===== src/rtl/rst_seq_gen_pkg.sv =====
// ---------------------------------------------------------------------------
// rst_seq_gen_pkg
//
// Purpose : Shared definitions for the reset generator / sequencer.
//           Holds the sequencer state type, default parameter values and
//           small constant-evaluation helpers used to size counters.
//
// Contents:
//   state_t         - sequencer state (ASSERT, RELEASE, IDLE)
//   DEF_N_OUT       - default number of sequenced reset outputs
//   DEF_STRETCH     - default minimum all-asserted stretch (cycles)
//   DEF_STAGE_GAP   - default gap between successive releases (cycles)
//   DEF_FILT        - default number of consecutive samples to accept ext req
//   clog2()         - ceiling log2, never smaller than 1 bit
//   max_int()       - larger of two integers
// ---------------------------------------------------------------------------
package rst_seq_gen_pkg;

    // ASSERT  : every output held high, stretch counter running
    // RELEASE : outputs dropping one at a time, gap counter running
    // IDLE    : all outputs released, waiting for the next request
    typedef enum logic [1:0] {
        ASSERT  = 2'd0,
        RELEASE = 2'd1,
        IDLE    = 2'd2
    } state_t;

    localparam int DEF_N_OUT     = 4;
    localparam int DEF_STRETCH   = 16;
    localparam int DEF_STAGE_GAP = 4;
    localparam int DEF_FILT      = 3;

    // Returns the number of bits needed to index 'value' distinct codes.
    // A minimum of one bit keeps degenerate parameter choices legal vectors.
    function automatic int clog2(input int value);
        int result;
        result = 1;
        while ((1 << result) < value) begin
            result = result + 1;
        end
        return result;
    endfunction

    function automatic int max_int(input int a, input int b);
        return (a > b) ? a : b;
    endfunction

endpackage


===== src/rtl/rst_seq_gen_filter.sv =====
// ---------------------------------------------------------------------------
// rst_req_filter
//
// Purpose : Brings the asynchronous external reset request into the clk
//           domain through a 2-flop synchroniser, then debounces it: the
//           request is only accepted after FILT consecutive synchronised
//           high samples. Any low sample throws the accumulated count away.
//
// Ports   :
//   clk          in   sole clock
//   rst          in   synchronous active-high reset, clears sync + counter
//   ext_rst_req  in   raw asynchronous request level
//   ext_f        out  filtered request, high while the count sits at FILT
// ---------------------------------------------------------------------------
module rst_req_filter
    import rst_seq_gen_pkg::*;
#(
    parameter int FILT = DEF_FILT
) (
    input  logic clk,
    input  logic rst,
    input  logic ext_rst_req,
    output logic ext_f
);

    localparam int              CW     = clog2(FILT + 1);
    localparam logic [CW-1:0]   FILT_C = CW'(FILT);

    logic          sync_a;
    logic          sync_b;
    logic [CW-1:0] cnt;

    // Synchroniser plus saturating run-length counter. The counter stops at
    // FILT so a long request keeps ext_f high instead of wrapping.
    always_ff @(posedge clk) begin
        if (rst) begin
            sync_a <= 1'b0;
            sync_b <= 1'b0;
            cnt    <= '0;
        end else begin
            sync_a <= ext_rst_req;
            sync_b <= sync_a;
            if (!sync_b) begin
                cnt <= '0;
            end else if (cnt != FILT_C) begin
                cnt <= cnt + CW'(1);
            end
        end
    end

    assign ext_f = (cnt == FILT_C);

endmodule


===== src/rtl/rst_seq_gen.sv =====
// ---------------------------------------------------------------------------
// rst_seq_gen
//
// Purpose : Reset generator and sequencer for one clock domain. Merges the
//           system reset, a filtered external request and a software pulse.
//           All outputs are held asserted until no request has been seen for
//           STRETCH cycles, then rst_out[0], rst_out[1], ... are released in
//           order with STAGE_GAP cycles between releases. A request at any
//           time re-asserts every output together and restarts the stretch.
//
// Ports   :
//   clk          in   sole clock
//   rst          in   synchronous active-high reset
//   ext_rst_req  in   asynchronous external request level (filtered inside)
//   sw_rst_req   in   one-cycle software request pulse, synchronous to clk
//   rst_out      out  N_OUT active-high block resets, bit 0 released first
//   busy         out  high whenever the sequencer is not IDLE
//   done         out  one-cycle pulse on the cycle after the last release
// ---------------------------------------------------------------------------
module rst_seq_gen
    import rst_seq_gen_pkg::*;
#(
    parameter int N_OUT     = DEF_N_OUT,
    parameter int STRETCH   = DEF_STRETCH,
    parameter int STAGE_GAP = DEF_STAGE_GAP,
    parameter int FILT      = DEF_FILT
) (
    input  logic             clk,
    input  logic             rst,
    input  logic             ext_rst_req,
    input  logic             sw_rst_req,
    output logic [N_OUT-1:0] rst_out,
    output logic             busy,
    output logic             done
);

    // One counter serves both the stretch and the inter-stage gap, so it is
    // sized for whichever of the two can run longer.
    localparam int CNT_W = clog2(max_int(STRETCH, STAGE_GAP * N_OUT) + 1);
    localparam int IDX_W = clog2(N_OUT);

    localparam logic [CNT_W-1:0] STRETCH_M1 = CNT_W'(STRETCH - 1);
    localparam logic [CNT_W-1:0] GAP_M1     = CNT_W'(STAGE_GAP - 1);
    localparam logic [IDX_W-1:0] LAST_IDX   = IDX_W'(N_OUT - 1);
    localparam logic [N_OUT-1:0] ALL_ONES   = '1;
    localparam logic [N_OUT-1:0] BIT0       = N_OUT'(1);
    localparam logic [N_OUT-1:0] FIRST_CLR  = ALL_ONES << 1;

    state_t           state;
    state_t           state_nx;
    logic [CNT_W-1:0] cnt;
    logic [CNT_W-1:0] cnt_nx;
    logic [IDX_W-1:0] idx;
    logic [IDX_W-1:0] idx_nx;
    logic [N_OUT-1:0] rst_out_nx;
    logic             done_nx;
    logic             ext_f;
    logic             req;

    rst_req_filter #(
        .FILT (FILT)
    ) u_filter (
        .clk         (clk),
        .rst         (rst),
        .ext_rst_req (ext_rst_req),
        .ext_f       (ext_f)
    );

    // rst itself is handled by the register reset branch below, which lands
    // in exactly the same place as any other request.
    assign req = ext_f | sw_rst_req;

    // State and output registers. rst_out and done are registered so the
    // downstream resets never see decode glitches.
    always_ff @(posedge clk) begin
        if (rst) begin
            state   <= ASSERT;
            cnt     <= '0;
            idx     <= '0;
            rst_out <= ALL_ONES;
            done    <= 1'b0;
        end else begin
            state   <= state_nx;
            cnt     <= cnt_nx;
            idx     <= idx_nx;
            rst_out <= rst_out_nx;
            done    <= done_nx;
        end
    end

    // Next-state logic. A request is checked first in every state so that it
    // wins over a release scheduled for the same edge; re-assertion therefore
    // always sets every output at once and suppresses the done pulse.
    always_comb begin
        state_nx   = state;
        cnt_nx     = cnt;
        idx_nx     = idx;
        rst_out_nx = rst_out;
        done_nx    = 1'b0;

        unique case (state)
            ASSERT: begin
                rst_out_nx = ALL_ONES;
                if (req) begin
                    cnt_nx = '0;
                end else if (cnt == STRETCH_M1) begin
                    cnt_nx     = '0;
                    rst_out_nx = FIRST_CLR;
                    if (N_OUT == 1) begin
                        state_nx = IDLE;
                        idx_nx   = '0;
                        done_nx  = 1'b1;
                    end else begin
                        state_nx = RELEASE;
                        idx_nx   = IDX_W'(1);
                    end
                end else begin
                    cnt_nx = cnt + CNT_W'(1);
                end
            end

            RELEASE: begin
                if (req) begin
                    state_nx   = ASSERT;
                    cnt_nx     = '0;
                    idx_nx     = '0;
                    rst_out_nx = ALL_ONES;
                end else if (cnt == GAP_M1) begin
                    cnt_nx     = '0;
                    rst_out_nx = rst_out & ~(BIT0 << idx);
                    if (idx == LAST_IDX) begin
                        state_nx = IDLE;
                        idx_nx   = '0;
                        done_nx  = 1'b1;
                    end else begin
                        idx_nx = idx + IDX_W'(1);
                    end
                end else begin
                    cnt_nx = cnt + CNT_W'(1);
                end
            end

            IDLE: begin
                rst_out_nx = '0;
                if (req) begin
                    state_nx   = ASSERT;
                    cnt_nx     = '0;
                    idx_nx     = '0;
                    rst_out_nx = ALL_ONES;
                end
            end

            default: begin
                state_nx   = ASSERT;
                cnt_nx     = '0;
                idx_nx     = '0;
                rst_out_nx = ALL_ONES;
            end
        endcase
    end

    assign busy = (state != IDLE);

endmodule

===== config.mk =====
export PLATFORM = asap7
export DESIGN_NAME = rst_seq_gen
export DESIGN_NICKNAME = d
export VERILOG_FILES = /design/src/rtl/rst_seq_gen_pkg.sv /design/src/rtl/rst_seq_gen_filter.sv /design/src/rtl/rst_seq_gen.sv
export SDC_FILE = /design/constraint.sdc
export NUM_CORES = 1
export LEC_CHECK = 0
export BUFFER_PORTS_ARGS = -buffer_cell BUFx4_ASAP7_75t_R
export CAP_MARGIN = 30
export CELL_PAD_IN_SITES_DETAIL_PLACEMENT = 1
export CELL_PAD_IN_SITES_GLOBAL_PLACEMENT = 2
export CORE_MARGIN = 1.2
export CORE_UTILIZATION = 42
export CORNER = BC
export CTS_BUF_LIST = BUFx4_ASAP7_75t_R BUFx8_ASAP7_75t_R
export DETAILED_ROUTE_END_ITERATION = 12
export PLACE_DENSITY = 0.9
export SYNTH_ARGS = -nofsm -noshare
export SYNTH_HDL_FRONTEND = slang
export SYNTH_SLANG_ARGS = --single-unit

===== constraint.sdc =====
# times in ps, capacitances in fF
create_clock -name clk -period 670 [get_ports clk]
set_clock_uncertainty 20 [all_clocks]
set_input_delay 33.5 -clock clk [delete_from_list [all_inputs] [get_ports clk]]
set_output_delay 33.5 -clock clk [all_outputs]
set_load 5 [all_outputs]

Word-level counts from Yosys, hierarchy flattened
Cells that the tools add are included.
Storage, ports and cells
  register bits after elaboration: 18
  output and inout port bits: 6
  word-level logic and storage cells: 60
Cells by class
  add/sub/neg operators: 3
  eq/ne operators: 13
  shift operators: 1
  mux-type cells: 24
  bitwise operators: 6
  reduce and logical (&&, ||, !) cells: 5
Operators by type and width (count)
  5-bit two-way mux: 5
  2-bit two-way mux: 9
  5-bit one-hot mux with 3 select lines: 1
  4-bit two-way mux: 3
  2-bit one-hot mux with 3 select lines: 2
  4-bit one-hot mux with 3 select lines: 1
  2-bit != test (second input constant): 5
  2-bit equality test (second input constant): 3
  3-bit != test (second input constant): 2
  5-bit by 1-bit adder with 5-bit output (second input constant): 1
  5-bit by 2-bit equality test with 1-bit output (second input constant): 1
  5-bit by 4-bit equality test with 1-bit output (second input constant): 1
  5-bit AND reduction: 1
  2-bit by 1-bit adder with 2-bit output (second input constant): 2
  4-bit bitwise AND: 1
  4-bit NOT: 1
  4-bit AND reduction: 1
  4-bit OR reduction: 1
  1-bit by 2-bit left shift with 4-bit output (first input constant): 1
  1-bit two-way mux: 3
  1-bit NOT: 3
  2-bit by 1-bit equality test with 1-bit output (second input constant): 1
  2-bit zero test: 1
  2-bit OR reduction: 1
  1-bit bitwise OR: 1

Logic depth before layout (Yosys ltp)
Gate-level depths: netlist of the first run.
  depth in word-level cells: 6
  depth in mapped cells: 6
  depth with buffers taken out: 5

Modules after synthesis
Synthesis of the first run repeated with hierarchy kept, for this count alone.
Second synthesis, totals
  cells, all modules: 105
  area total of the unflattened synthesis: 13.180 um2
Modules (own cells, without submodules)
  rst_seq_gen: instances 1, cells an instance 92, area each 11.329 um2, sequential area each 4.082 um2
  rst_req_filter: instances 1, cells an instance 13, area each 1.852 um2, sequential area each 1.166 um2

Worst setup path before layout of the first run
No wires, ideal clock.
  path kind: reg-to-reg
  start: reg cnt[1]
  end: reg idx[0]
  library setup time: 10.1 ps
  arrival time: 188.8 ps
  required time: 639.9 ps
  slack: 451.1 ps
  cell stages (with the launch flop): 6
  path buffers: 0
  period minus slack after synthesis: 218.9 ps
  path through: DFFHQNx1 > OR4x1 > OR4x1 > AO221x2 > AO221x1 > OA211x2
Between the ends
  longest elaborated chain between the ends: 3
  elaborated cells between the ends (all ways): 5
  classes of those cells: 4 x eq/ne; 1 x reduce/logical
Ends and longest elaborated chain
  from (decl): line rst_seq_gen.sv:51  | logic [CNT_W-1:0] cnt;
  from (signal assigned): line rst_seq_gen.sv:84  | cnt <= cnt_nx;
  5-bit by 2-bit equality test with 1-bit output or 5-bit by 4-bit equality test with 1-bit output (tied branches): line rst_seq_gen.sv:128, rst_seq_gen.sv:106
  3-bit != test (no source line) or 2-bit != test (tied branches)
  4-bit AND reduction (no source line) *
  to (signal assigned): line rst_seq_gen.sv:85  | idx <= idx_nx;
  to (decl): line rst_seq_gen.sv:53  | logic [IDX_W-1:0] idx;
Every way passes the cells marked *; elsewhere a longest branch is shown, timed or not.
A chain may end at the register's enable or synchronous reset.

Final worst setup path of the first run
  start: reg state[1]
  end: out busy
Between the ends
  longest elaborated chain between the ends: 1
Ends and longest elaborated chain
  from (decl): line rst_seq_gen.sv:49  | state_t state;
  from (signal assigned): line rst_seq_gen.sv:83  | state <= state_nx;
  2-bit != test: line rst_seq_gen.sv:162  | assign busy = (state != IDLE);
  to (decl): line rst_seq_gen.sv:33  | output logic busy,
No other way between the ends.

==> metrics.txt, run 1 <==
# TYPE chip_impl_metric gauge
chip_impl_metric{name="gp_congestion",unit=""} 0.467
chip_impl_info{name="worstHoldPathType",value="in -> reg"} 1
chip_impl_metric{name="insertedDiodeCount",unit=""} 0
chip_impl_metric{name="drt-m2-wl",unit="um"} 105
chip_impl_metric{name="setup-tns-final",unit="ps"} 0
chip_impl_metric{name="initial_utilization",unit="%"} 44.3
chip_impl_metric{name="finalSetupViolations",unit=""} 0
chip_impl_metric{name="clock_sinks",unit=""} 18
chip_impl_metric{name="grt_max_degree",unit=""} 13
chip_impl_metric{name="post-layout-total-power",unit="uW"} 75.8
chip_impl_metric{name="r2r_setup_slack",unit="ps"} 444
chip_impl_metric{name="pre_cts_ws",unit="ps"} 440
chip_impl_metric{name="fp.dieArea",unit="sq um"} 64.5
chip_impl_metric{name="final.min_clock_period",unit="ps"} 233
chip_impl_metric{name="synthesis.nets",unit=""} 112
chip_impl_metric{name="cts_setup_buffers",unit=""} 0
chip_impl_info{name="setup.worst_path.class",value="reg -> out"} 1
chip_impl_metric{name="critical_path_arrival",unit="ps"} 179
chip_impl_metric{name="hold_depth",unit=""} 3
chip_impl_info{name="clockRootBuffer",value="BUFx4"} 1
chip_impl_metric{name="path_max_fanout",unit=""} 12
chip_impl_metric{name="syn-cell-area",unit="sq um"} 13.3
chip_impl_metric{name="clk-insertion-delay-late",unit="ps"} 38
chip_impl_metric{name="detailroute.via_count",unit=""} 983
chip_impl_metric{name="post_drt_via_cell_ratio",unit=""} 6.14
chip_impl_metric{name="final_min_period_over_clock_period",unit="%"} 34.7
chip_impl_metric{name="die_w",unit="um"} 8.03
chip_impl_metric{name="cp_data_required_time",unit="ps"} 617
chip_impl_metric{name="slew_headroom",unit="%"} 79.2
chip_impl_metric{name="wire_length_of_the_first_global_routing_pass",unit="um"} 422
chip_impl_metric{name="m4_wirelength",unit="um"} 19
chip_impl_metric{name="htreeDepth",unit=""} 1
chip_impl_metric{name="worst_ir_drop_vdd",unit="mV"} 2.08
chip_impl_metric{name="route.antenna.remaining_nets",unit=""} 0
chip_impl_metric{name="netlist-cell-type-count",unit=""} 22
chip_impl_info{name="min_from",value="sw_rst_req"} 1
chip_impl_metric{name="placement_rows",unit=""} 20
chip_impl_metric{name="buffer_ports.inserted",unit=""} 9
chip_impl_metric{name="grtUsagem3",unit="%"} 9.35
chip_impl_metric{name="synth_seq_area_share",unit="%"} 39.4
chip_impl_info{name="result_of_the_run",value="complete, no violations"} 1
chip_impl_info{name="timing.critical_path.from_type",value="flop"} 1
chip_impl_metric{name="layout_setup_ws",unit="ps"} 437
chip_impl_metric{name="timing.final.hold_violations",unit=""} 0
chip_impl_metric{name="drt_iter0_drc",unit=""} 47
chip_impl_metric{name="area_growth",unit="%"} 18.2
chip_impl_metric{name="global_route.overflow_total",unit=""} 0
chip_impl_metric{name="m3WireLength",unit="um"} 115
chip_impl_metric{name="core_region_area",unit="sq um"} 30.0
chip_impl_metric{name="detail_route.wl_per_cell",unit="um"} 1.54
chip_impl_metric{name="synth.yosys.warnings",unit=""} 1
chip_impl_info{name="cpMostUsedCell",value="INVx1"} 1
chip_impl_info{name="cts_tree",value="done"} 1
chip_impl_metric{name="power.density",unit="nW/um^2"} 4820
chip_impl_info{name="grt_setup_unrepaired",value="false"} 1
chip_impl_metric{name="crit_path_max_incr_delay",unit="ps"} 64
chip_impl_metric{name="post_synth_inst_count",unit=""} 108
chip_impl_info{name="gr-max-usage-layer",value="M2"} 1
chip_impl_metric{name="cts.clk_slew.worst_paths",unit="ps"} 16
chip_impl_metric{name="post-route-drc-count",unit=""} 0
chip_impl_info{name="timing.critical_path.cells",value="INVx1 > AND2x2 > INVx1 > BUFx4"} 1
chip_impl_metric{name="global_route.usage.m4",unit="%"} 1.55
chip_impl_metric{name="synth_seq_cells",unit=""} 18
chip_impl_metric{name="first_global_vias",unit=""} 935
chip_impl_metric{name="timing.hold.ws",unit="ps"} 2.77
chip_impl_metric{name="critical_path_buf_inv_count",unit=""} 3
chip_impl_metric{name="drt_pre_antenna_iters",unit=""} 4
chip_impl_info{name="worst_hold_path.endpoint",value="cnt[4]$_SDFFE_PP0P_"} 1
chip_impl_metric{name="io_pins",unit=""} 10
chip_impl_metric{name="clk_path_buf_depth",unit=""} 2
chip_impl_info{name="r2r-end",value="idx[0]$_SDFFE_PP0P_"} 1
chip_impl_metric{name="worst_slew_pin_slew",unit="ps"} 66.4
chip_impl_metric{name="chipHeight",unit="um"} 8.03
chip_impl_metric{name="static-leakage-power",unit="uW"} 0.0100
chip_impl_metric{name="gr-usage-all-layers",unit="%"} 4.91
chip_impl_info{name="cpMaxStageDelayCell",value="DFFHQNx1"} 1
chip_impl_metric{name="nets_finish",unit=""} 125
chip_impl_metric{name="slew_violations",unit=""} 0
chip_impl_metric{name="route.final.wire_length",unit="um"} 247
chip_impl_info{name="critPathCaptureType",value="output pin"} 1
chip_impl_info{name="critPathTopFamily",value="flip-flops"} 1
chip_impl_info{name="timing.rr.start",value="cnt[0]$_SDFFE_PP0P_"} 1
chip_impl_metric{name="max-cap-violations",unit=""} 0
chip_impl_metric{name="rr_worst_depth",unit=""} 5
chip_impl_metric{name="syn-mean-instance-area",unit="sq um"} 0.123
chip_impl_metric{name="globalRoutem2Util",unit="%"} 11.2
chip_impl_metric{name="achievable_frequency",unit="GHz"} 4.30
chip_impl_metric{name="drive_gt1_share",unit="%"} 29.2
chip_impl_metric{name="final_util",unit="%"} 52.4
chip_impl_metric{name="dp_hpwl",unit="um"} 186
chip_impl_metric{name="cts_inserted_buffers",unit=""} 3
-- how the worst max path moves through the flow --
stage	from	to	slack (ps)	cells after the start
3_3_place_gp	cnt[0]$_SDFFE_PP0P_	idx[0]$_SDFFE_PP0P_	443	5
4_1_cts	state[1]$_SDFFE_PP0P_	busy	438	4
5_1_grt	state[1]$_SDFFE_PP0P_	busy	431	4
2_1_floorplan	cnt[1]$_SDFFE_PP0P_	idx[0]$_SDFFE_PP0P_	451	5
3_5_place_dp	cnt[0]$_SDFFE_PP0P_	state[0]$_SDFFE_PP0P_	440	5
6_report	state[1]$_SDFFE_PP0P_	busy	437	4
-- timing repair --
action | 4_1_cts | 5_1_grt
hold endpoints to repair | 6 | 0
hold buffers | 4 | 0
gates resized for setup | 0 | 0
-- worst min-delay path, stage by stage --
cell    delay (ps)
BUFx4           17
INVx1           10
AND4x1          13
-- cells by family (layout without fill, tap and decap cells) --
group | after synthesis | count (layout) | synth area share [%]
flops | 18 | 18 | 39.4
buf+inv | 26 | 38 | 10.2
compound gates | 31 | 31 | 27.1
simple gates | 33 | 33 | 23.3
-- per-layer routing --
layer | part of all wire, % | up-vias
M3 | 47 | 43
M1 | - | 401
M4 | 7.7 | 8
M6 | 0 | 0
M5 | 2.4 | 0
M7 | 0 | -
M2 | 43 | 531
-- per-stage QoR --
step | cells | cell area [sq um]
after detailed placement | 152 | 15.0
after global placement | 152 | 15.0
after CTS | 160 | 15.7
after floorplan | 108 | 13.3
after global routing | 160 | 15.7
final | 160 | 15.7
-- final cells by class --
class / instances / area, sq um
fillers: 211 / 14.3
multi-input cells: 64 / 6.71
flip-flops and latches: 18 / 5.25
repair buffers: 13 / 1.21
well taps: 40 / 1.17
inverters: 21 / 0.919
clock buffers: 4 / 0.481
-- cells in the mapped netlist --
master | n | area (sq um)
AOI211x1 | 2 | 0.350
AOI21x1 | 2 | 0.233
OAI21x1 | 5 | 0.583
NAND2x1 | 4 | 0.350
BUFx6f | 1 | 0.146
AO21x1 | 7 | 0.612
AO221x2 | 1 | 0.160
OR4x1 | 8 | 0.816
OA211x2 | 5 | 0.583
OR2x2 | 1 | 0.0875
NOR2x1 | 6 | 0.525
AND3x1 | 3 | 0.262
AND4x1 | 3 | 0.306
INVx1 | 21 | 0.919
OR3x1 | 1 | 0.0875
AND4x2 | 2 | 0.233
DFFHQNx1 | 18 | 5.25
OA21x2 | 4 | 0.408
BUFx2 | 4 | 0.292
AND2x2 | 5 | 0.437
AO221x1 | 3 | 0.437
AO32x1 | 2 | 0.233
-- cells in the final DEF, fill, tap and decap left out, types with 5 or more instances in the layout --
cell type,count
NOR2x1,6
OAI21x1,5
BUFx4,12
AO21x1,7
OA211x2,5
OR4x1,8
AND2x2,5
INVx1,21
DFFHQNx1,18
-- state kept, by name, indices dropped and copies added (netlist names) --
name / cells
cnt: 5
done: 1
idx: 2
rst_out: 4
state: 2
u_filter.cnt: 2
u_filter.sync_a: 1
u_filter.sync_b: 1
-- power breakdown --
part	leakage [uW]	total [uW]	internal, uW	switching (uW)
Sequential	0.00279	41.4	40.9	0.594
Combinational	0.00686	3.87	1.86	2.00
Clock	0.000381	30.5	17.4	13.1
No activity file was read; power rests on OpenSTA's default activity.
==> run 2: changes to the inputs <==
--- a/config.mk
+++ b/config.mk
@@ -9,12 +9,13 @@
 export CAP_MARGIN = 30
 export CELL_PAD_IN_SITES_DETAIL_PLACEMENT = 1
 export CELL_PAD_IN_SITES_GLOBAL_PLACEMENT = 2
+export CORE_ASPECT_RATIO = 2
 export CORE_MARGIN = 1.2
-export CORE_UTILIZATION = 42
+export CORE_UTILIZATION = 35
 export CORNER = BC
 export CTS_BUF_LIST = BUFx4_ASAP7_75t_R BUFx8_ASAP7_75t_R
 export DETAILED_ROUTE_END_ITERATION = 12
-export PLACE_DENSITY = 0.9
+export PLACE_DENSITY = 0.81
 export SYNTH_ARGS = -nofsm -noshare
 export SYNTH_HDL_FRONTEND = slang
 export SYNTH_SLANG_ARGS = --single-unit
==> constraint.sdc (replaced) <==
# times in ps, capacitances in fF
create_clock -name clk -period 190 [get_ports clk]
set_clock_uncertainty 20 [all_clocks]
set_input_delay 9.5 -clock clk [delete_from_list [all_inputs] [get_ports clk]]
set_output_delay 9.5 -clock clk [all_outputs]
set_load 5 [all_outputs]
==> run 2 against run 1 <==
Net effect:
- the flow now finishes with violations (negative setup slack)
- flip-flop and latch count is the same
- power grew to 3.2 times the previous value
- clock power grew to 2.7 times the previous value
- sequential share of layout area shrank 5.4 points
- clock-buffer cell count shrank 1
- hold slack lost 2.5 ps
- critical endpoint is now idx[1]$_SDFFE_PP0P_
- non-clock buffer count grew 27
- largest cell class unchanged
- largest power group unchanged
- sequential power grew to 3.5 times the previous value
- final cell count grew 30%
- global-route usage grew 0.88 points
==> metrics.txt, run 2 (synthesis gave the netlist of run 1 again) <==
# TYPE chip_impl_metric gauge
chip_impl_metric{name="placed_cells",unit=""} 192
chip_impl_metric{name="cts.clk_slew.worst_paths",unit="ps"} 15
chip_impl_metric{name="core_region_area",unit="sq um"} 35.7
chip_impl_metric{name="buffer_ports.inserted",unit=""} 9
chip_impl_metric{name="power_frac_clock",unit="%"} 33.3
chip_impl_metric{name="design_area",unit="sq um"} 18.8
chip_impl_info{name="largest-register",value="cnt"} 1
chip_impl_metric{name="p_int",unit="uW"} 192
chip_impl_metric{name="post_dp_cell_area",unit="sq um"} 17.3
chip_impl_metric{name="slew_headroom",unit="%"} 83.8
chip_impl_info{name="cpMaxStageDelayCell",value="DFFHQNx1"} 1
chip_impl_metric{name="gp_congestion",unit=""} 0.489
chip_impl_metric{name="crit_path_max_incr_delay",unit="ps"} 39
chip_impl_metric{name="cp_data_required_time",unit="ps"} 207
chip_impl_metric{name="m4_wirelength",unit="um"} 9
chip_impl_metric{name="area_growth",unit="%"} 41.2
chip_impl_metric{name="p_comb_share",unit="%"} 7.6
chip_impl_metric{name="drt-m2-wl",unit="um"} 99
chip_impl_info{name="worstHoldPathType",value="in -> reg"} 1
chip_impl_metric{name="critical_path_arrival",unit="ps"} 214
chip_impl_info{name="result_of_the_run",value="finished with violations"} 1
chip_impl_info{name="timing.critical_path.from_type",value="flop"} 1
chip_impl_metric{name="clk_path_buf_depth",unit=""} 2
chip_impl_metric{name="largest_register_ff_count",unit=""} 5
chip_impl_metric{name="cts_inserted_buffers",unit=""} 3
chip_impl_metric{name="grt_max_degree",unit=""} 12
chip_impl_metric{name="route.antenna.remaining_nets",unit=""} 0
chip_impl_metric{name="first_global_vias",unit=""} 1167
chip_impl_metric{name="die_w",unit="um"} 6.76
chip_impl_metric{name="detail_route.wl_per_cell",unit="um"} 1.59
chip_impl_metric{name="post-route-drc-count",unit=""} 0
chip_impl_info{name="cpMostUsedCell",value="OR4x1"} 1
chip_impl_metric{name="nets_finish",unit=""} 152
chip_impl_metric{name="finish.cell_count_without_fillers",unit=""} 208
chip_impl_metric{name="post_drt_via_cell_ratio",unit=""} 5.29
chip_impl_metric{name="area.sequential",unit="sq um"} 5.25
chip_impl_metric{name="drt_iter0_drc",unit=""} 29
chip_impl_metric{name="layout_setup_ws",unit="ps"} -7.27
chip_impl_metric{name="io_pins",unit=""} 10
chip_impl_metric{name="chipHeight",unit="um"} 11.1
chip_impl_metric{name="num-fill-cells",unit=""} 275
chip_impl_metric{name="m3WireLength",unit="um"} 213
chip_impl_metric{name="switching_share",unit="%"} 22.0
chip_impl_metric{name="slew_violations",unit=""} 0
chip_impl_metric{name="final_min_period_over_clock_period",unit="%"} 104
chip_impl_info{name="gr-max-usage-layer",value="M3"} 1
chip_impl_metric{name="power.density",unit="nW/um^2"} 13100
chip_impl_metric{name="timing.final.hold_violations",unit=""} 0
chip_impl_metric{name="clock_sinks",unit=""} 18
chip_impl_info{name="layout.cells.most_common",value="INVx1"} 1
chip_impl_metric{name="worst_slew_pin_slew",unit="ps"} 51.8
chip_impl_metric{name="detailroute.via_count",unit=""} 1100
chip_impl_metric{name="static-leakage-power",unit="uW"} 0.0140
chip_impl_metric{name="drive_gt1_share",unit="%"} 42.5
chip_impl_info{name="clockRootBuffer",value="BUFx4"} 1
chip_impl_metric{name="globalRoutem2Util",unit="%"} 8.08
chip_impl_info{name="final_cell_mix",value="20 x INVx1, 19 x BUFx3, 18 x DFFHQNx1"} 1
chip_impl_metric{name="net_switching_power",unit="uW"} 53.9
chip_impl_info{name="reg.largest.list",value="cnt x5, rst_out x4"} 1
chip_impl_metric{name="route.final.wire_length",unit="um"} 330
chip_impl_info{name="critPathCaptureType",value="flop"} 1
chip_impl_info{name="setup.worst_path.class",value="reg -> reg"} 1
chip_impl_metric{name="htreeDepth",unit=""} 1
chip_impl_metric{name="drt_pre_antenna_iters",unit=""} 4
chip_impl_metric{name="achievable_frequency",unit="GHz"} 5.07
chip_impl_metric{name="placement_rows",unit=""} 31
chip_impl_metric{name="path_max_fanout",unit=""} 4
chip_impl_info{name="grt_setup_unrepaired",value="true"} 1
chip_impl_metric{name="initial_utilization",unit="%"} 37.3
chip_impl_metric{name="gr-usage-all-layers",unit="%"} 5.80
chip_impl_metric{name="clk-insertion-delay-late",unit="ps"} 38
chip_impl_metric{name="fp.dieArea",unit="sq um"} 75.2
chip_impl_info{name="timing.critical_path.cells",value="OR4x1 > OR4x1 > AO221x2 > BUFx6f > AO21x1 > AO32x1"} 1
chip_impl_metric{name="multi_input_comb_area",unit="sq um"} 6.71
chip_impl_metric{name="dp_hpwl",unit="um"} 259
chip_impl_metric{name="global_route.usage.m4",unit="%"} 1.29
chip_impl_metric{name="grtUsagem3",unit="%"} 15.6
chip_impl_info{name="cts_tree",value="done"} 1
chip_impl_metric{name="pwr-share-seq",unit="%"} 59.1
chip_impl_metric{name="final.min_clock_period",unit="ps"} 197
chip_impl_metric{name="insertedDiodeCount",unit=""} 0
chip_impl_info{name="violations",value="negative setup slack"} 1
chip_impl_metric{name="finalSetupViolations",unit=""} 4
chip_impl_metric{name="global_route.overflow_total",unit=""} 0
chip_impl_metric{name="max-cap-violations",unit=""} 0
chip_impl_metric{name="worst_ir_drop_vdd",unit="mV"} 4.45
chip_impl_metric{name="wire_length_of_the_first_global_routing_pass",unit="um"} 529
run 2: stage by stage:
stage	setup slack (ps)	setup TNS [ps]	hold slack [ps]	utilization, %	total power, uW
global route	-8.75	-32.8	0.910	52.6	251
CTS	-5.46	-15.1	0.0291	52.1	245
detailed placement	-13.9	-28.1	7.74	48.4	165
finish	-7.27	-21.6	0.256	52.6	246
global placement	-10.9	-21.8	7.26	48.4	165
floorplan	-28.6	-88.7	-8.35	-	161
run 2: routing by layer:
| layer | up-vias | part of all wire [%] |
|---|---|---|
| M1 | 454 | - |
| M2 | 613 | 30 |
| M3 | 22 | 65 |
| M4 | 11 | 2.7 |
| M5 | 0 | 2.7 |
| M6 | 0 | 0 |
| M7 | - | 0 |
run 2: final cells by class:
cell class                      instances  share of cell area (%)
Clock buffer                            3                    1.63
Multi-Input combinational cell         64                    35.7
Tap cell                               62                    9.62
Inverter                               21                    4.97
Sequential cell                        18                    27.9
Timing Repair Buffer                   40                    20.2
run 2: power groups by stage:
| stage | Clock (uW) | Combinational [uW] | Sequential (uW) |
|---|---|---|---|
| floorplan | 0 | 10.9 | 150 |
| global placement | 0 | 14.8 | 150 |
| detailed placement | 0 | 15.0 | 150 |
| CTS | 81.6 | 18.6 | 145 |
| global route | 85.9 | 19.6 | 145 |
| finish | 81.7 | 18.7 | 145 |
run 2: worst paths after layout:
check | startpoint | endpoint | slack, ps | depth (start not counted)
setup / recovery | cnt[2]$_SDFFE_PP0P_ | idx[1]$_SDFFE_PP0P_ | -7 | 6
hold / removal | sw_rst_req | cnt[2]$_SDFFE_PP0P_ | 0.3 | 5
setup reg to reg | cnt[2]$_SDFFE_PP0P_ | idx[1]$_SDFFE_PP0P_ | -7 | 6
hold reg to reg | u_filter.sync_a$_SDFF_PP0_ | u_filter.sync_b$_SDFF_PP0_ | 14 | 1
run 2: critical path, delay by kind of cell, from the launching register on:
kind	cells	cell delay [ps]
AOI/OAI and AO/OA	3	66
and+or+nand+nor	2	55
DFF	1	39
buffers and inverters	1	15
run 2: what timing repair did:
action / CTS / global route
hold endpoints to repair: 9 / 0
setup buffers: 4 / 1
hold buffers: 8 / 0
pin swaps: 4 / 6
gates resized for setup: 1 / 4
setup endpoints to repair: 3 / 5
==> run 3: changes to the inputs <==
--- a/config.mk
+++ b/config.mk
@@ -15,6 +15,7 @@
 export CORNER = BC
 export CTS_BUF_LIST = BUFx4_ASAP7_75t_R BUFx8_ASAP7_75t_R
 export DETAILED_ROUTE_END_ITERATION = 12
+export HOLD_SLACK_MARGIN = 2.0
 export PLACE_DENSITY = 0.81
 export SYNTH_ARGS = -nofsm -noshare
 export SYNTH_HDL_FRONTEND = slang
==> run 3 against run 2 <==
Net effect:
- the run still ends with negative setup slack unresolved
- highest routed layer unchanged
- setup slack got worse by 1.4 ps
- clock power about the same
- non-clock buffer count increased by 2
- fmax decreased by 0.70%
- combinational power increased by 4%
- register-to-register slack about the same
- utilization increased by 0.41 points
- flip-flop and latch count unchanged
- hold slack improved by 4.3 ps
- sequential share of layout area decreased by 0.22 points
- power increased by 0.21%
- wire length increased by 0.30%
==> metrics.txt, run 3 (synthesis gave the netlist of run 1 again) <==
# TYPE chip_impl_metric gauge
chip_impl_metric{name="insertedDiodeCount",unit=""} 0
chip_impl_metric{name="setup-tns-final",unit="ps"} -27.7
chip_impl_metric{name="detail_route.wl_per_cell",unit="um"} 1.58
chip_impl_metric{name="route.antenna.remaining_nets",unit=""} 0
chip_impl_info{name="worstHoldPathType",value="in -> reg"} 1
chip_impl_metric{name="detailroute.via_count",unit=""} 1099
chip_impl_metric{name="net_switching_power",unit="uW"} 53.9
chip_impl_metric{name="post-route-drc-count",unit=""} 0
chip_impl_metric{name="worst_slew_pin_slew",unit="ps"} 50.6
chip_impl_info{name="grt_setup_unrepaired",value="true"} 1
chip_impl_metric{name="buffer_ports.inserted",unit=""} 9
chip_impl_metric{name="layout_setup_ws",unit="ps"} -8.66
chip_impl_metric{name="cts.clk_slew.worst_paths",unit="ps"} 15
chip_impl_metric{name="placed_cells",unit=""} 192
chip_impl_metric{name="max-cap-violations",unit=""} 0
chip_impl_metric{name="power_frac_clock",unit="%"} 33.1
chip_impl_metric{name="rr_worst_depth",unit=""} 5
chip_impl_metric{name="io_pins",unit=""} 10
chip_impl_info{name="critPathCaptureType",value="flop"} 1
chip_impl_info{name="critPathTopFamily",value="compound AO/OA/AOI/OAI gates"} 1
chip_impl_metric{name="die_w",unit="um"} 6.76
chip_impl_metric{name="nets_finish",unit=""} 154
chip_impl_info{name="cpMostUsedCell",value="OR4x1"} 1
chip_impl_metric{name="largest_register_ff_count",unit=""} 5
chip_impl_info{name="final_cell_mix",value="20 x INVx1, 19 x BUFx3, 18 x DFFHQNx1"} 1
chip_impl_metric{name="first_global_vias",unit=""} 1163
chip_impl_metric{name="clk_path_buf_depth",unit=""} 2
chip_impl_metric{name="design_area",unit="sq um"} 18.9
chip_impl_metric{name="hold_depth",unit=""} 5
chip_impl_metric{name="drt_pre_antenna_iters",unit=""} 4
chip_impl_metric{name="route.final.wire_length",unit="um"} 331
chip_impl_metric{name="timing.final.hold_violations",unit=""} 0
chip_impl_metric{name="power.density",unit="nW/um^2"} 13000
chip_impl_metric{name="fp.dieArea",unit="sq um"} 75.2
chip_impl_metric{name="gp_congestion",unit=""} 0.489
chip_impl_metric{name="switching_share",unit="%"} 21.9
chip_impl_metric{name="cts_inserted_buffers",unit=""} 3
chip_impl_metric{name="initial_utilization",unit="%"} 37.3
chip_impl_metric{name="clock_sinks",unit=""} 18
chip_impl_metric{name="cp_data_required_time",unit="ps"} 207
chip_impl_metric{name="slew_headroom",unit="%"} 84.2
chip_impl_metric{name="path_max_fanout",unit=""} 4
chip_impl_metric{name="timing.hold.ws",unit="ps"} 4.53
chip_impl_info{name="result_of_the_run",value="finished with violations"} 1
chip_impl_info{name="reg.largest.list",value="cnt x5, rst_out x4"} 1
chip_impl_metric{name="area_growth",unit="%"} 42.3
chip_impl_info{name="layout.cells.most_common",value="INVx1"} 1
chip_impl_metric{name="post_drt_via_cell_ratio",unit=""} 5.23
chip_impl_metric{name="grt_max_degree",unit=""} 12
chip_impl_metric{name="p_int",unit="uW"} 192
chip_impl_metric{name="drive_gt1_share",unit="%"} 43.2
chip_impl_metric{name="crit_path_max_incr_delay",unit="ps"} 40
chip_impl_metric{name="worst_ir_drop_vdd",unit="mV"} 4.44
chip_impl_metric{name="drt_iter0_drc",unit=""} 28
chip_impl_metric{name="finish.cell_count_without_fillers",unit=""} 210
chip_impl_info{name="cpMaxStageDelayCell",value="DFFHQNx1"} 1
chip_impl_metric{name="achievable_frequency",unit="GHz"} 5.03
chip_impl_metric{name="htreeDepth",unit=""} 1
chip_impl_info{name="cts_tree",value="done"} 1
chip_impl_metric{name="dp_hpwl",unit="um"} 259
chip_impl_metric{name="chipHeight",unit="um"} 11.1
chip_impl_metric{name="pwr-share-seq",unit="%"} 59.0
chip_impl_info{name="violations",value="negative setup slack"} 1
chip_impl_metric{name="placement_rows",unit=""} 31
chip_impl_metric{name="finalSetupViolations",unit=""} 4
chip_impl_metric{name="slew_violations",unit=""} 0
chip_impl_metric{name="critical_path_cell_count",unit=""} 5
chip_impl_info{name="clockRootBuffer",value="BUFx4"} 1
chip_impl_metric{name="p_comb_share",unit="%"} 7.9
chip_impl_metric{name="clk-insertion-delay-late",unit="ps"} 38
chip_impl_metric{name="core_region_area",unit="sq um"} 35.7
chip_impl_info{name="timing.critical_path.cells",value="OR4x1 > OR4x1 > AO221x2 > AO221x1 > OA211x2"} 1
chip_impl_metric{name="final_min_period_over_clock_period",unit="%"} 105
chip_impl_metric{name="final_util",unit="%"} 53.0
chip_impl_info{name="largest-register",value="cnt"} 1
chip_impl_info{name="setup.worst_path.class",value="reg -> reg"} 1
chip_impl_metric{name="num-fill-cells",unit=""} 277
chip_impl_metric{name="global_route.overflow_total",unit=""} 0
chip_impl_metric{name="static-leakage-power",unit="uW"} 0.0141
chip_impl_metric{name="post_dp_cell_area",unit="sq um"} 17.3
chip_impl_metric{name="final.min_clock_period",unit="ps"} 199
chip_impl_metric{name="critical_path_buf_inv_count",unit=""} 0
chip_impl_info{name="timing.critical_path.from_type",value="flop"} 1
chip_impl_metric{name="critical_path_arrival",unit="ps"} 216
chip_impl_metric{name="wire_length_of_the_first_global_routing_pass",unit="um"} 530
chip_impl_metric{name="gr-usage-all-layers",unit="%"} 5.81
==> run 3: path summary, 6_finish.rpt <==
check        slack [ps]                         end                     from
min reg2reg          15     rst_out[1]$_SDFFE_PP1P_  rst_out[1]$_SDFFE_PP1P_
min                   5  u_filter.sync_a$_SDFF_PP0_              ext_rst_req
max                  -9         idx[0]$_SDFFE_PP0P_      cnt[2]$_SDFFE_PP0P_
max reg2reg          -9         idx[0]$_SDFFE_PP0P_      cnt[2]$_SDFFE_PP0P_
==> run 3: timing repair <==
item                       CTS  global route
hold endpoints to repair     9             0
setup endpoints to repair    3             5
hold buffers                10             0
pin swaps                    4             3
setup buffers                4             1
gates resized for setup      1             4
==> run 3: metal layers <==
layer | track usage [%] | routed length [um] | vias to the layer above
M6 | 0 | 0 | 0
M5 | 1.99 | 9 | 0
M7 | 0 | 0 | -
M1 | - | - | 458
M3 | 15.6 | 213 | 33
M4 | 1.29 | 12 | 10
M2 | 8.13 | 96 | 598
==> run 3: worst register-to-register path, delay by kind of cell, from the launching register on <==
family / cells / stage delay [ps]
AND/OR/NAND/NOR: 2 / 57
flip-flops: 1 / 40
AO/OA/AOI/OAI: 3 / 81
==> run 3: layout make-up <==
class,instances,area (sq um),share of cell area [%]
multi-input cells,64,6.71,35.4
flip-flops and latches,18,5.25,27.7
repair buffers,42,3.94,20.8
well taps,62,1.81,9.55
inverters,21,0.933,4.93
clock buffers,3,0.306,1.62
==> run 3: metrics by stage <==
step	power (uW)	setup slack, ps
2_1_floorplan	161	-28.6
3_3_place_gp	165	-10.9
3_5_place_dp	165	-13.9
4_1_cts	246	-5.46
5_1_grt	251	-10.5
6_report	246	-8.66
==> run 3: power groups by stage <==
stage          clock, uW  sequential [uW]  combinational [uW]
3_5_place_dp           0              150                15.0
5_1_grt             85.9              145                20.3
2_1_floorplan          0              150                10.9
3_3_place_gp           0              150                14.8
4_1_cts             81.6              145                19.4
6_report            81.4              145                19.5
